$ cat config.mk
export PLATFORM = ihp-sg13g2
export DESIGN_NAME = vga_apb4_mst
export DESIGN_NICKNAME = d
export VERILOG_FILES = /design/src/rtl/vga_apb4_mst.sv
export SDC_FILE = /design/constraint.sdc
export NUM_CORES = 1
export LEC_CHECK = 0
export BUFFER_PORTS_ARGS = -buffer_cell sg13g2_buf_2
export CORE_AREA = 20 20 164 167
export DETAILED_ROUTE_END_ITERATION = 10
export DIE_AREA = 0 0 184 187
export PLACE_DENSITY = 0.8
export REMOVE_ABC_BUFFERS = 1
export SYNTH_ARGS = -nofsm -noshare
export SYNTH_HDL_FRONTEND = slang
export SYNTH_SLANG_ARGS = --single-unit
$ cat constraint.sdc
create_clock -name pclk_i -period 2.2 [get_ports pclk_i]
set_clock_uncertainty 0.05 [all_clocks]
set_input_delay 0.44 -clock pclk_i [delete_from_list [all_inputs] [get_ports pclk_i]]
set_output_delay 0.44 -clock pclk_i [all_outputs]
set_load 0.005 [all_outputs]
$ cat src/rtl/vga_apb4_mst.sv
// vga_apb4_mst - APB4 initiator issuing single read/write transfers.
//
// A requester hands one command at a time over a valid/ready channel. The
// block runs one APB4 transfer (SETUP, then ACCESS until pready or timeout)
// and returns the result over a valid/ready response channel. Only one
// transaction is in flight; a new command is taken only from IDLE.
//
// Ports:
//   pclk_i, rst_i            clock, synchronous active-high reset
//   cmd_*                    command channel (valid/ready, write, addr,
//                            wdata, strb, prot)
//   tmo_cyc_i                max ACCESS cycles before abort, 0 = no timeout
//   rsp_*                    response channel (valid/ready, rdata, err, tmo)
//   busy_o                   transaction in progress
//   p*_o / p*_i              APB4 requester-side bus signals
module vga_apb4_mst #(
  parameter int ADDR_WIDTH = 32,
  parameter int DATA_WIDTH = 32,
  parameter int TMO_WIDTH  = 8
) (
  input  logic                    pclk_i,
  input  logic                    rst_i,
  input  logic                    cmd_valid_i,
  output logic                    cmd_ready_o,
  input  logic                    cmd_write_i,
  input  logic [ADDR_WIDTH-1:0]   cmd_addr_i,
  input  logic [DATA_WIDTH-1:0]   cmd_wdata_i,
  input  logic [DATA_WIDTH/8-1:0] cmd_strb_i,
  input  logic [2:0]              cmd_prot_i,
  input  logic [TMO_WIDTH-1:0]    tmo_cyc_i,
  output logic                    rsp_valid_o,
  input  logic                    rsp_ready_i,
  output logic [DATA_WIDTH-1:0]   rsp_rdata_o,
  output logic                    rsp_err_o,
  output logic                    rsp_tmo_o,
  output logic                    busy_o,
  output logic [ADDR_WIDTH-1:0]   paddr_o,
  output logic [2:0]              pprot_o,
  output logic                    psel_o,
  output logic                    penable_o,
  output logic                    pwrite_o,
  output logic [DATA_WIDTH-1:0]   pwdata_o,
  output logic [DATA_WIDTH/8-1:0] pstrb_o,
  input  logic                    pready_i,
  input  logic [DATA_WIDTH-1:0]   prdata_i,
  input  logic                    pslverr_i
);

  localparam int STRB_W = DATA_WIDTH / 8;
  localparam logic [TMO_WIDTH-1:0] TMO_ONE = TMO_WIDTH'(1);

  typedef enum logic [1:0] {
    S_IDLE   = 2'd0,
    S_SETUP  = 2'd1,
    S_ACCESS = 2'd2,
    S_RESP   = 2'd3
  } state_e;

  state_e                  state_q, state_d;
  logic [ADDR_WIDTH-1:0]   paddr_q, paddr_d;
  logic [DATA_WIDTH-1:0]   pwdata_q, pwdata_d;
  logic [STRB_W-1:0]       pstrb_q, pstrb_d;
  logic [2:0]              pprot_q, pprot_d;
  logic                    pwrite_q, pwrite_d;
  logic                    psel_q, psel_d;
  logic                    penable_q, penable_d;
  logic [DATA_WIDTH-1:0]   rdata_q, rdata_d;
  logic                    err_q, err_d;
  logic                    tmo_q, tmo_d;
  logic [TMO_WIDTH-1:0]    cnt_q, cnt_d;
  logic                    tmo_fire;

  // Counter holds at all-ones so a long wait with the timeout disabled
  // cannot wrap around into a spurious match if tmo_cyc_i is raised later.
  function automatic logic [TMO_WIDTH-1:0] sat_inc(input logic [TMO_WIDTH-1:0] v);
    if (&v) return v;
    return v + TMO_ONE;
  endfunction

  // Counter counts completed ACCESS cycles without pready; this cycle is
  // the tmo_cyc_i-th one when the count equals tmo_cyc_i-1.
  assign tmo_fire = (tmo_cyc_i != '0) && (cnt_q == (tmo_cyc_i - TMO_ONE));

  always_comb begin
    state_d   = state_q;
    paddr_d   = paddr_q;
    pwdata_d  = pwdata_q;
    pstrb_d   = pstrb_q;
    pprot_d   = pprot_q;
    pwrite_d  = pwrite_q;
    psel_d    = psel_q;
    penable_d = penable_q;
    rdata_d   = rdata_q;
    err_d     = err_q;
    tmo_d     = tmo_q;
    cnt_d     = cnt_q;
    case (state_q)
      S_IDLE: begin
        if (cmd_valid_i) begin
          paddr_d  = cmd_addr_i;
          pwdata_d = cmd_wdata_i;
          pstrb_d  = cmd_write_i ? cmd_strb_i : '0;
          pprot_d  = cmd_prot_i;
          pwrite_d = cmd_write_i;
          psel_d   = 1'b1;
          state_d  = S_SETUP;
        end
      end
      S_SETUP: begin
        penable_d = 1'b1;
        cnt_d     = '0;
        state_d   = S_ACCESS;
      end
      S_ACCESS: begin
        // pready has priority over a timeout firing in the same cycle.
        if (pready_i) begin
          rdata_d   = pwrite_q ? '0 : prdata_i;
          err_d     = pslverr_i;
          tmo_d     = 1'b0;
          psel_d    = 1'b0;
          penable_d = 1'b0;
          state_d   = S_RESP;
        end else if (tmo_fire) begin
          rdata_d   = '0;
          err_d     = 1'b1;
          tmo_d     = 1'b1;
          psel_d    = 1'b0;
          penable_d = 1'b0;
          state_d   = S_RESP;
        end else begin
          cnt_d = sat_inc(cnt_q);
        end
      end
      S_RESP: begin
        if (rsp_ready_i) state_d = S_IDLE;
      end
      default: state_d = S_IDLE;
    endcase
  end

  always_ff @(posedge pclk_i) begin
    if (rst_i) begin
      state_q   <= S_IDLE;
      paddr_q   <= '0;
      pwdata_q  <= '0;
      pstrb_q   <= '0;
      pprot_q   <= '0;
      pwrite_q  <= 1'b0;
      psel_q    <= 1'b0;
      penable_q <= 1'b0;
      rdata_q   <= '0;
      err_q     <= 1'b0;
      tmo_q     <= 1'b0;
      cnt_q     <= '0;
    end else begin
      state_q   <= state_d;
      paddr_q   <= paddr_d;
      pwdata_q  <= pwdata_d;
      pstrb_q   <= pstrb_d;
      pprot_q   <= pprot_d;
      pwrite_q  <= pwrite_d;
      psel_q    <= psel_d;
      penable_q <= penable_d;
      rdata_q   <= rdata_d;
      err_q     <= err_d;
      tmo_q     <= tmo_d;
      cnt_q     <= cnt_d;
    end
  end

  assign cmd_ready_o = (state_q == S_IDLE);
  assign busy_o      = (state_q != S_IDLE);
  assign rsp_valid_o = (state_q == S_RESP);
  assign rsp_rdata_o = rdata_q;
  assign rsp_err_o   = err_q;
  assign rsp_tmo_o   = tmo_q;
  assign paddr_o     = paddr_q;
  assign pwdata_o    = pwdata_q;
  assign pstrb_o     = pstrb_q;
  assign pprot_o     = pprot_q;
  assign pwrite_o    = pwrite_q;
  assign psel_o      = psel_q;
  assign penable_o   = penable_q;

endmodule
==> results.py, run 1 <==
metrics = {
    "routing": {
        "drc": 0,
        "drt_iter0_drc": 285,
        "wirelength_um": 26100,
        "viasPerCell": 5.11,
        "drtPass1Iterations": 4,
        "vias": 5385,
        "wire_per_inst_um": 24.7,
        "antenna_left": 0,
    },
    "global_route": {
        "metal2_usage": 0.238,
        "busiest_layer": "Metal2",
        "grt_pass1_wl_um": 38800,
        "globalRoutemetal3Util": 0.173,
        "overflow": 0,
        "grt_max_degree": 17,
        "metal4_usage": 0,
        "grt_pass1_vias": 5665,
        "track_usage": 0.101,
        "antenna_found_initial": 0,
    },
    "pwr": {
        "power_frac_seq": 0.470,
        "clkPwrFrac": 0.453,
        "pwr-share-comb": 0.077,
        "irDropWorstVdd_mv": 18.6,
        "swShare": 0.180,
        "powerDensity_nw_per_um2": 453,
        "power.leakage_nw": 465,
        "power_switching_mw": 1.20,
        "internal-power_mw": 5.48,
    },
    "sta": {
        "max_freq_mhz": 575,
        "finalWorstSetupSlack_ps": 461,
        "rsz0062_at_grt": "no",
        "setup_viol": 0,
        "min_period_ps": 1740,
        "slew_headroom": 0.889,
        "hold_violations": 0,
        "period_share": 0.790,
        "setup_tns_ps": 0,
        "drv_fanout": 1,
        "slew_viol_final": 0,
        "worst_pin_slew_ps": 277,
    },
    "clocking": {
        "cts_resized": 0,
        "clockRootBuffer": "buf_8",
        "clk_latency_ps": 360,
        "postCtsSetupBuffers": 0,
        "cts_tree": "built",
        "cts.sinks": 118,
        "htree_num_levels": 5,
        "clkTransAtPathRegs_ps": 20,
        "postCtsHoldBufs": 0,
        "cts_buffers": 49,
        "clockBufferDepth": 3,
    },
    "floorplanning": {
        "num_io_pins": 229,
        "die_w_um": 184,
        "rows": 38,
        "start_util": 0.502,
        "die-area_um2": 34400,
        "chipHeight_um": 187,
        "design.core.area_um2": 20600,
        "nWellTaps": 0,
    },
    "worst_setup_path": {
        "cp_common_cell": "or3_1",
        "crit_arrival_ps": 1910,
        "cp_top_family": "simple AND/OR/NAND/NOR gates",
        "setup.worst_path.class": "in2reg",
        "worst_setup_path_end_kind": "register",
        "crit_required_ps": 2370,
        "rrSetupSlack_ps": 490,
        "critPathBufInv": 2,
        "slowest_delay_ps": 210,
        "critPathSlowestCell": "or3_1",
        "cp_max_fo": 8,
        "start_kind": "input port",
        "crit_chain": "buf_2 > or3_1 > or3_1 > mux2_1 > nor4_2 > a21o_2 > buf_1 > nand3_1 > a221oi_1",
    },
    "hold_path": {
        "hold_class": "in2reg",
    },
    "logic_synthesis": {
        "ys_seq_area_frac": 0.559,
        "yosys_warnings": 1,
        "postSynthCellCount": 638,
        "ys_ff_latch": 118,
        "synth.avg_cell_area_um2": 16.2,
        "ys_types": 37,
        "syn_area_um2": 10300,
    },
    "flow_run": {
        "maxCapViolCount": 0,
    },
    "cells_and_area": {
        "n_fill_cell": 1004,
        "area.growth.synth_to_final_pct": 42.6,
        "multi_input_area_um2": 3980,
        "drive_above_1_share": 0.280,
        "nets": 1164,
        "num_antenna_cells": 0,
        "seqCellArea_um2": 5780,
    },
    "placement": {
        "dp_hpwl_um": 20600,
        "place_congestion": 0.615,
        "dpl_worst_slack_ps": 104,
        "numPortBuffers": 228,
    },
    "outcome": {
        "run_status": "finished, violations left",
        "violations": "max-fanout violations",
    },
}
-- tightest hold or removal path, cell delays in order --
cell,delay (ps)
buf_2,60
nand2_1,30
a21oi_1,40
-- Yosys cell counts --
| cell type | n | share of area |
|---|---|---|
| a21o_2 | 1 | 0.0014 |
| a21oi_1 | 109 | 0.096 |
| a21oi_2 | 1 | 0.0014 |
| a221oi_1 | 4 | 0.0056 |
| a22oi_1 | 2 | 0.0021 |
| and2_1 | 8 | 0.0070 |
| and3_1 | 2 | 0.0025 |
| and4_1 | 1 | 0.0014 |
| and4_2 | 1 | 0.0016 |
| buf_1 | 37 | 0.026 |
| buf_16 | 3 | 0.013 |
| buf_2 | 5 | 0.0044 |
| buf_4 | 1 | 0.0014 |
| buf_8 | 3 | 0.0068 |
| dfrbpq_1 | 118 | 0.56 |
| inv_1 | 7 | 0.0037 |
| mux2_1 | 5 | 0.0088 |
| nand2_1 | 185 | 0.13 |
| nand2b_1 | 3 | 0.0026 |
| nand2b_2 | 1 | 0.0014 |
| nand3_1 | 9 | 0.0079 |
| nand3b_1 | 1 | 0.0012 |
| nand4_1 | 4 | 0.0042 |
| nor2_1 | 50 | 0.035 |
| nor2b_1 | 10 | 0.0088 |
| nor3_1 | 6 | 0.0053 |
| nor3_2 | 3 | 0.0047 |
| nor4_1 | 6 | 0.0063 |
| nor4_2 | 1 | 0.0021 |
| o21ai_1 | 39 | 0.034 |
| or2_1 | 2 | 0.0018 |
| or2_2 | 1 | 0.0011 |
| or3_1 | 2 | 0.0025 |
| or4_2 | 1 | 0.0016 |
| tiehi | 1 | 0.00070 |
| xnor2_1 | 4 | 0.0056 |
| xor2_1 | 1 | 0.0014 |
-- stage by stage --
stage	cell area (um^2)	hold slack (ps)	total power, mW	util	instances
2_1_floorplan	10700	219	3.36	-	706
3_3_place_gp	13200	232	3.66	0.640	995
3_5_place_dp	13200	235	3.67	0.640	995
4_1_cts	14800	181	6.69	0.716	1054
5_1_grt	14800	167	6.88	0.716	1054
6_report	14800	199	6.68	0.716	1054
-- worst paths after layout --
path                                startpoint     endpoint  cells after the start
worst max register to register        cnt_q[7]     cnt_q[6]                      8
worst max-delay path              tmo_cyc_i[0]     cnt_q[6]                      9
worst min-delay path            cmd_wdata_i[6]  pwdata_o[6]                      3
worst min register to register       rsp_tmo_o    rsp_tmo_o                      2
-- state kept, by name, summed over array words and instances (netlist names) --
name and count:
rsp_tmo_o 1, rsp_err_o 1, pwrite_o 1, pprot_o 3, cnt_q 8, pstrb_o 4
state_q 2, pwdata_o 32, penable_o 1, rsp_rdata_o 32, paddr_o 32, psel_o 1
-- power groups by stage --
stage | Sequential [mW] | Clock (mW) | Combinational, mW
floorplan | 3.16 | 0 | 0.202
global placement | 3.16 | 0 | 0.499
detailed placement | 3.16 | 0 | 0.506
CTS | 3.14 | 3.04 | 0.513
global route | 3.15 | 3.15 | 0.573
finish | 3.14 | 3.02 | 0.514
-- layout by cell type, fill, tap and decap left out, types with 3 or more instances in the layout --
cell      Yosys  layout
a21oi_1     109     109
a221oi_1      4       4
and2_1        8       8
buf_1        37      53
buf_16        3      16
buf_2         5     234
buf_8         3      33
dfrbpq_1    118     118
inv_1         7      17
mux2_1        5       5
nand2_1     185     185
nand2b_1      3       3
nand3_1       9       9
nand4_1       4       4
nor2_1       50      50
nor2b_1      10      10
nor3_1        6       6
nor3_2        3       3
nor4_1        6       6
o21ai_1      39      39
tiehi         1     118
xnor2_1       4       4
-- metal layers --
layer   part of all wire  wire length (um)  up-vias
Metal5            0.0020                53        -
Metal2              0.51             13300     2381
Metal1                 -                 -     2931
Metal4            0.0085               222        4
Metal3              0.48             12500       69
-- final cells by class --
type,instances,area share
Sequential cell,118,0.392
Multi-Input combinational cell,463,0.270
Timing Repair Buffer,289,0.172
Clock buffer,49,0.102
Tie cell,118,0.0581
Clock inverter,10,0.00369
Inverter,7,0.00258
-- cell families (layout without fill, tap and decap cells) --
kind of cell	Yosys count	after routing	share of synthesized area
AND/OR/NAND/NOR	297	297	0.229
XOR/XNOR	5	5	0.00702
multiplexers	5	5	0.00877
buffers and inverters	56	355	0.0554
other	1	118	0.000702
flip-flops	118	118	0.559
AO/OA/AOI/OAI	156	156	0.140
Power figures use the tool's default switching activity.
==> run 2, diff against run 1 <==
==> constraint.sdc (replaced) <==
create_clock -name pclk_i -period 1.6 [get_ports pclk_i]
set_clock_uncertainty 0.05 [all_clocks]
set_input_delay 0.32 -clock pclk_i [delete_from_list [all_inputs] [get_ports pclk_i]]
set_output_delay 0.32 -clock pclk_i [all_outputs]
set_load 0.005 [all_outputs]
==> results.py, run 2 (synthesized netlist as in run 1, its figures left out) <==
metrics = {
    "sta": {
        "rsz0062_at_grt": "no",
        "period_share": 0.936,
        "slew_viol_final": 0,
        "min_period_ps": 1500,
        "hold_violations": 0,
        "slew_headroom": 0.906,
        "finalWorstSetupSlack_ps": 102,
        "worst_pin_slew_ps": 237,
        "drv_fanout": 1,
        "setup_viol": 0,
        "max_freq_mhz": 668,
    },
    "floorplanning": {
        "die_w_um": 184,
        "chipHeight_um": 187,
        "start_util": 0.502,
        "die-area_um2": 34400,
        "rows": 38,
        "nWellTaps": 0,
        "num_io_pins": 229,
        "design.core.area_um2": 20600,
    },
    "cells_and_area": {
        "multi_input_area_um2": 3980,
        "n_fill_cell": 936,
        "num_antenna_cells": 0,
        "drive_above_1_share": 0.293,
        "seqCellArea_um2": 5780,
        "nets": 1189,
        "final_cell_mix": "246 x buf_2, 185 x nand2_1, 118 x dfrbpq_1, 118 x tiehi, 109 x a21oi_1",
        "mostFrequentLayoutCell": "buf_2",
        "final_core_util": 0.732,
        "area.growth.synth_to_final_pct": 45.8,
    },
    "worst_setup_path": {
        "crit_required_ps": 1780,
        "cp_max_fo": 8,
        "ff2ff_path_depth": 9,
        "slowest_delay_ps": 230,
        "crit_chain": "xnor2_1 > and4_2 > a221oi_1 > or4_2 > a21o_2 > nand2b_2 > buf_8 > buf_4 > o21ai_1",
        "setup.worst_path.class": "reg2reg",
        "worst_setup_path_end_kind": "register",
        "crit_arrival_ps": 1680,
        "start_kind": "register",
        "critPathSlowestCell": "or4_2",
    },
    "global_route": {
        "antenna_found_initial": 0,
        "grt_max_degree": 17,
        "grt_pass1_vias": 5826,
        "overflow": 0,
        "track_usage": 0.105,
        "grt_pass1_wl_um": 40700,
    },
    "routing": {
        "wirelength_um": 26900,
        "drc": 0,
        "viasPerCell": 5.07,
        "routed-wl-metal3_um": 12500,
        "vias": 5472,
        "dr_wl_metal4_um": 340,
        "wire_per_inst_um": 24.9,
        "metal2Wirelength_um": 14000,
        "antenna_left": 0,
        "drtPass1Iterations": 4,
        "drt_iter0_drc": 293,
    },
    "outcome": {
        "run_status": "finished, violations left",
        "violations": "max-fanout violations",
    },
    "clocking": {
        "clockBufferDepth": 3,
        "cts_buffers": 49,
        "clkTransAtPathRegs_ps": 30,
        "cts.sinks": 118,
        "clockRootBuffer": "buf_8",
        "clk_latency_ps": 350,
        "cts_tree": "built",
        "htree_num_levels": 5,
    },
    "hold_path": {
        "hold_depth": 3,
        "hold_class": "in2reg",
    },
    "placement": {
        "numPortBuffers": 228,
        "place_congestion": 0.625,
        "dpl_worst_slack_ps": -181,
        "dp_hpwl_um": 21100,
    },
    "pwr": {
        "irDropWorstVdd_mv": 19.3,
        "power.total_mw": 9.26,
        "powerDensity_nw_per_um2": 614,
        "power.leakage_nw": 458,
    },
    "flow_run": {
        "maxCapViolCount": 0,
    },
}
[run 2: per-stage QoR]
step | setup TNS, ps | hold WS (ps) | instance area, um^2 | std cells
global placement | -2920 | 233 | 13500 | 1020
finish | 0 | 82.5 | 15100 | 1079
floorplan | -30880 | 219 | 10700 | 706
global route | 0 | 61.0 | 15100 | 1079
CTS | 0 | 67.0 | 15100 | 1079
detailed placement | -5530 | 235 | 13500 | 1020
[run 2: per-layer routing]
layer,up-vias,GRT usage,part of all wire
Metal5,-,0,0.00030
Metal1,2972,-,-
Metal3,73,0.175,0.47
Metal4,2,0,0.013
Metal2,2425,0.255,0.52
[run 2: cell type report]
type / instances / share of cell area
timing repair buffer: 314 / 0.190
clock buffer: 49 / 0.0997
inverter: 7 / 0.00253
multi-input combinational: 463 / 0.264
sequential: 118 / 0.383
tie: 118 / 0.0568
clock inverter: 10 / 0.00361
[run 2: path summary, 6_finish.rpt]
check                           slack, ps          start        endpoint
worst max-delay path                  100       cnt_q[4]  rsp_rdata_o[3]
worst min-delay path                   80  cmd_addr_i[5]      paddr_o[5]
worst max register to register        100       cnt_q[4]  rsp_rdata_o[3]
worst min register to register        250     pprot_o[2]      pprot_o[2]
[run 2: critical path: cells and delay by family, from the launching register on]
kind            cells  cell delay (ps)
simple gates        3              500
compound gates      3              280
flops               1              220
buf+inv             2              180
xor+xnor            1              140
[run 2: repair_timing]
action	4_1_cts	5_1_grt
resized for setup	0	1
setup endpoints to repair	0	11
setup buffers	0	0
hold buffers	0	0
[run 2: power breakdown]
part	internal, mW	switching (mW)	total [mW]
combinational	0.335	0.413	0.748
clock	2.97	1.21	4.18
sequential	4.25	0.0696	4.32
==> run 3, diff against run 2 <==
--- a/config.mk
+++ b/config.mk
@@ -5,10 +5,11 @@
 export SDC_FILE = /design/constraint.sdc
 export NUM_CORES = 1
 export LEC_CHECK = 0
+export ABC_AREA = 1
 export BUFFER_PORTS_ARGS = -buffer_cell sg13g2_buf_2
-export CORE_AREA = 20 20 164 167
+export CORE_AREA = 20 20 163 166
 export DETAILED_ROUTE_END_ITERATION = 10
-export DIE_AREA = 0 0 184 187
+export DIE_AREA = 0 0 183 186
 export PLACE_DENSITY = 0.8
 export REMOVE_ABC_BUFFERS = 1
 export SYNTH_ARGS = -nofsm -noshare
==> results.py, run 3 <==
metrics = {
    "outcome": {
        "run_status": "finished, violations left",
        "violations": "max-fanout violations",
    },
    "pwr": {
        "clkPwrFrac": 0.443,
        "power.total_mw": 9.34,
        "powerDensity_nw_per_um2": 621,
        "power_frac_seq": 0.466,
        "swShare": 0.181,
        "power_switching_mw": 1.69,
        "power.leakage_nw": 419,
        "irDropWorstVdd_mv": 5.67,
        "pwr-share-comb": 0.090,
        "internal-power_mw": 7.65,
    },
    "placement": {
        "dp_hpwl_um": 20100,
        "numPortBuffers": 228,
        "place_inst": 1013,
        "placed_cell_area_um2": 13400,
        "place_congestion": 0.586,
    },
    "sta": {
        "worst_pin_slew_ps": 309,
        "setup_viol": 0,
        "drv_fanout": 1,
        "period_share": 0.932,
        "hold_violations": 0,
        "slew_viol_final": 0,
        "max_freq_mhz": 670,
        "min_period_ps": 1490,
        "slew_headroom": 0.877,
        "rsz0062_at_grt": "yes",
        "setup_tns_ps": 0,
    },
    "logic_synthesis": {
        "ys_types": 24,
        "ys_ff_latch": 118,
        "yosys_warnings": 1,
        "synth_largest_area_cell": "dfrbpq_1",
        "synth_common_cells": "118 x dfrbpq_1, 101 x o21ai_1, 92 x inv_1",
        "yosys-top-cells-area": "dfrbpq_1 58%, o21ai_1 9.1%, a21oi_1 7.2%",
        "ys_seq_area_frac": 0.577,
        "postSynthCellCount": 619,
        "synth_most_common_cell": "dfrbpq_1",
        "synth_top_area_share": 0.577,
        "synth.avg_cell_area_um2": 16.2,
        "ys.flop_type": "dfrbpq_1",
        "syn_area_um2": 10000,
    },
    "clocking": {
        "cts.sinks": 118,
        "clkTransAtPathRegs_ps": 20,
        "clk_latency_ps": 360,
        "clockBufferDepth": 3,
        "clockRootBuffer": "buf_8",
        "cts_buffers": 49,
        "htree_num_levels": 5,
        "cts_tree": "built",
    },
    "cells_and_area": {
        "final_core_util": 0.754,
        "stdcell_count": 1073,
        "multi_input_area_um2": 3340,
        "area.growth.synth_to_final_pct": 50.1,
        "drive_above_1_share": 0.308,
        "n_fill_cell": 908,
        "final_cell_mix": "244 x buf_2, 118 x tiehi, 117 x dfrbpq_1, 102 x inv_1, 101 x o21ai_1",
        "nets": 1183,
        "num_antenna_cells": 0,
        "fin_area_um2": 15000,
        "mostFrequentLayoutCell": "buf_2",
        "seqCellArea_um2": 5780,
    },
    "floorplanning": {
        "chipHeight_um": 186,
        "design.core.area_um2": 19900,
        "rows": 37,
        "start_util": 0.503,
        "die_w_um": 183,
        "num_io_pins": 229,
        "nWellTaps": 0,
        "die-area_um2": 34000,
    },
    "worst_setup_path": {
        "crit_chain": "xor2_1 > nand2_1 > nand2_2 > nor2_2 > nand2_2 > nor2_2 > nand2_1 > nor2b_1 > nand3_1 > nand2_1 > nand2_2 > buf_2 > buf_4 > o21ai_1",
        "crit_arrival_ps": 1670,
        "start_kind": "register",
        "critPathSlowestCell": "dfrbpq_2",
        "cp_max_fo": 8,
        "slowest_delay_ps": 190,
        "crit_required_ps": 1770,
        "setup.worst_path.class": "reg2reg",
        "worst_setup_path_end_kind": "register",
    },
    "routing": {
        "drtPass1Iterations": 4,
        "drt_iter0_drc": 304,
        "wirelength_um": 25300,
        "viasPerCell": 5.09,
        "drc": 0,
        "antenna_left": 0,
        "vias": 5461,
        "wire_per_inst_um": 23.6,
    },
    "global_route": {
        "grt_max_degree": 17,
        "antenna_found_initial": 0,
        "grt_pass1_vias": 5549,
        "grt_pass1_wl_um": 37800,
        "track_usage": 0.0990,
        "overflow": 0,
    },
    "flow_run": {
        "maxCapViolCount": 0,
    },
    "hold_path": {
        "hold_class": "in2reg",
    },
}
-- run 3: changes by cell type after synthesis, moves of 4 or more --
cell      delta
a21oi_1     -30
a221oi_1     -4
and2_1       -8
inv_1       +85
mux2_1       -5
nand2_1    -135
nand2_2      +4
nand3_1     +40
nand3b_1    +31
nor2_1      -33
nor4_1       -6
o21ai_1     +62
-- run 3: path summary, 6_finish.rpt --
check | slack (ps) | from | end | depth (start not counted)
worst max-delay path | 110 | cnt_q[1] | rsp_rdata_o[26] | 14
worst min register to register | 230 | pwdata_o[29] | pwdata_o[29] | 2
worst max register to register | 110 | cnt_q[1] | rsp_rdata_o[26] | 14
worst min-delay path | 80 | rst_i | pstrb_o[2] | 2
-- run 3: cell families after synthesis --
kind of cell | Yosys count | share of synthesized area
XOR/XNOR | 4 | 0.00580
AO/OA/AOI/OAI | 184 | 0.167
AND/OR/NAND/NOR | 173 | 0.158
other | 1 | 0.000724
flip-flops | 118 | 0.577
buffers and inverters | 139 | 0.0909
-- run 3: cell type report --
class / count / area share
Clock buffer: 49 / 0.100
Clock inverter: 10 / 0.00362
Inverter: 95 / 0.0347
Multi-Input combinational cell: 361 / 0.222
Sequential cell: 118 / 0.384
Tie cell: 118 / 0.0569
Timing Repair Buffer: 322 / 0.198
-- run 3: worst max-delay path, delay by kind of cell, from the launching register on --
kind                      cells  cell delay (ps)
buffers and inverters         2              210
xor gates and xnor gates      1              120
DFF                           1              190
AOI/OAI and AO/OA             1               90
and+or+nand+nor              10              680
-- run 3: per-stage QoR --
step	hold slack [ps]	setup WS, ps
5_1_grt	48.0	-35.7
3_5_place_dp	228	-131
2_1_floorplan	225	-1440
4_1_cts	53.6	43.9
3_3_place_gp	224	-76.1
6_report	82.6	109
-- run 3: power groups by stage --
stage          Combinational (mW)  Sequential [mW]  Clock, mW
6_report                    0.843             4.36       4.14
2_1_floorplan               0.388             4.37          0
3_5_place_dp                0.820             4.38          0
3_3_place_gp                0.800             4.37          0
4_1_cts                     0.831             4.36       4.17
5_1_grt                     0.933             4.37       4.35
-- run 3: timing repair --
item | 4_1_cts | 5_1_grt
resized for setup | 0 | 9
endpoints found under the hold margin | 0 | 0
setup endpoints to repair | 0 | 38
setup buffers | 0 | 1
hold buffers | 0 | 0
-- run 3: routing by layer --
layer / global-route usage / share of wire / wire [um]
Metal4: 0.000941 / 0.030 / 752
Metal3: 0.139 / 0.40 / 10000
Metal2: 0.273 / 0.57 / 14500
Metal5: 0 / 0.00067 / 17
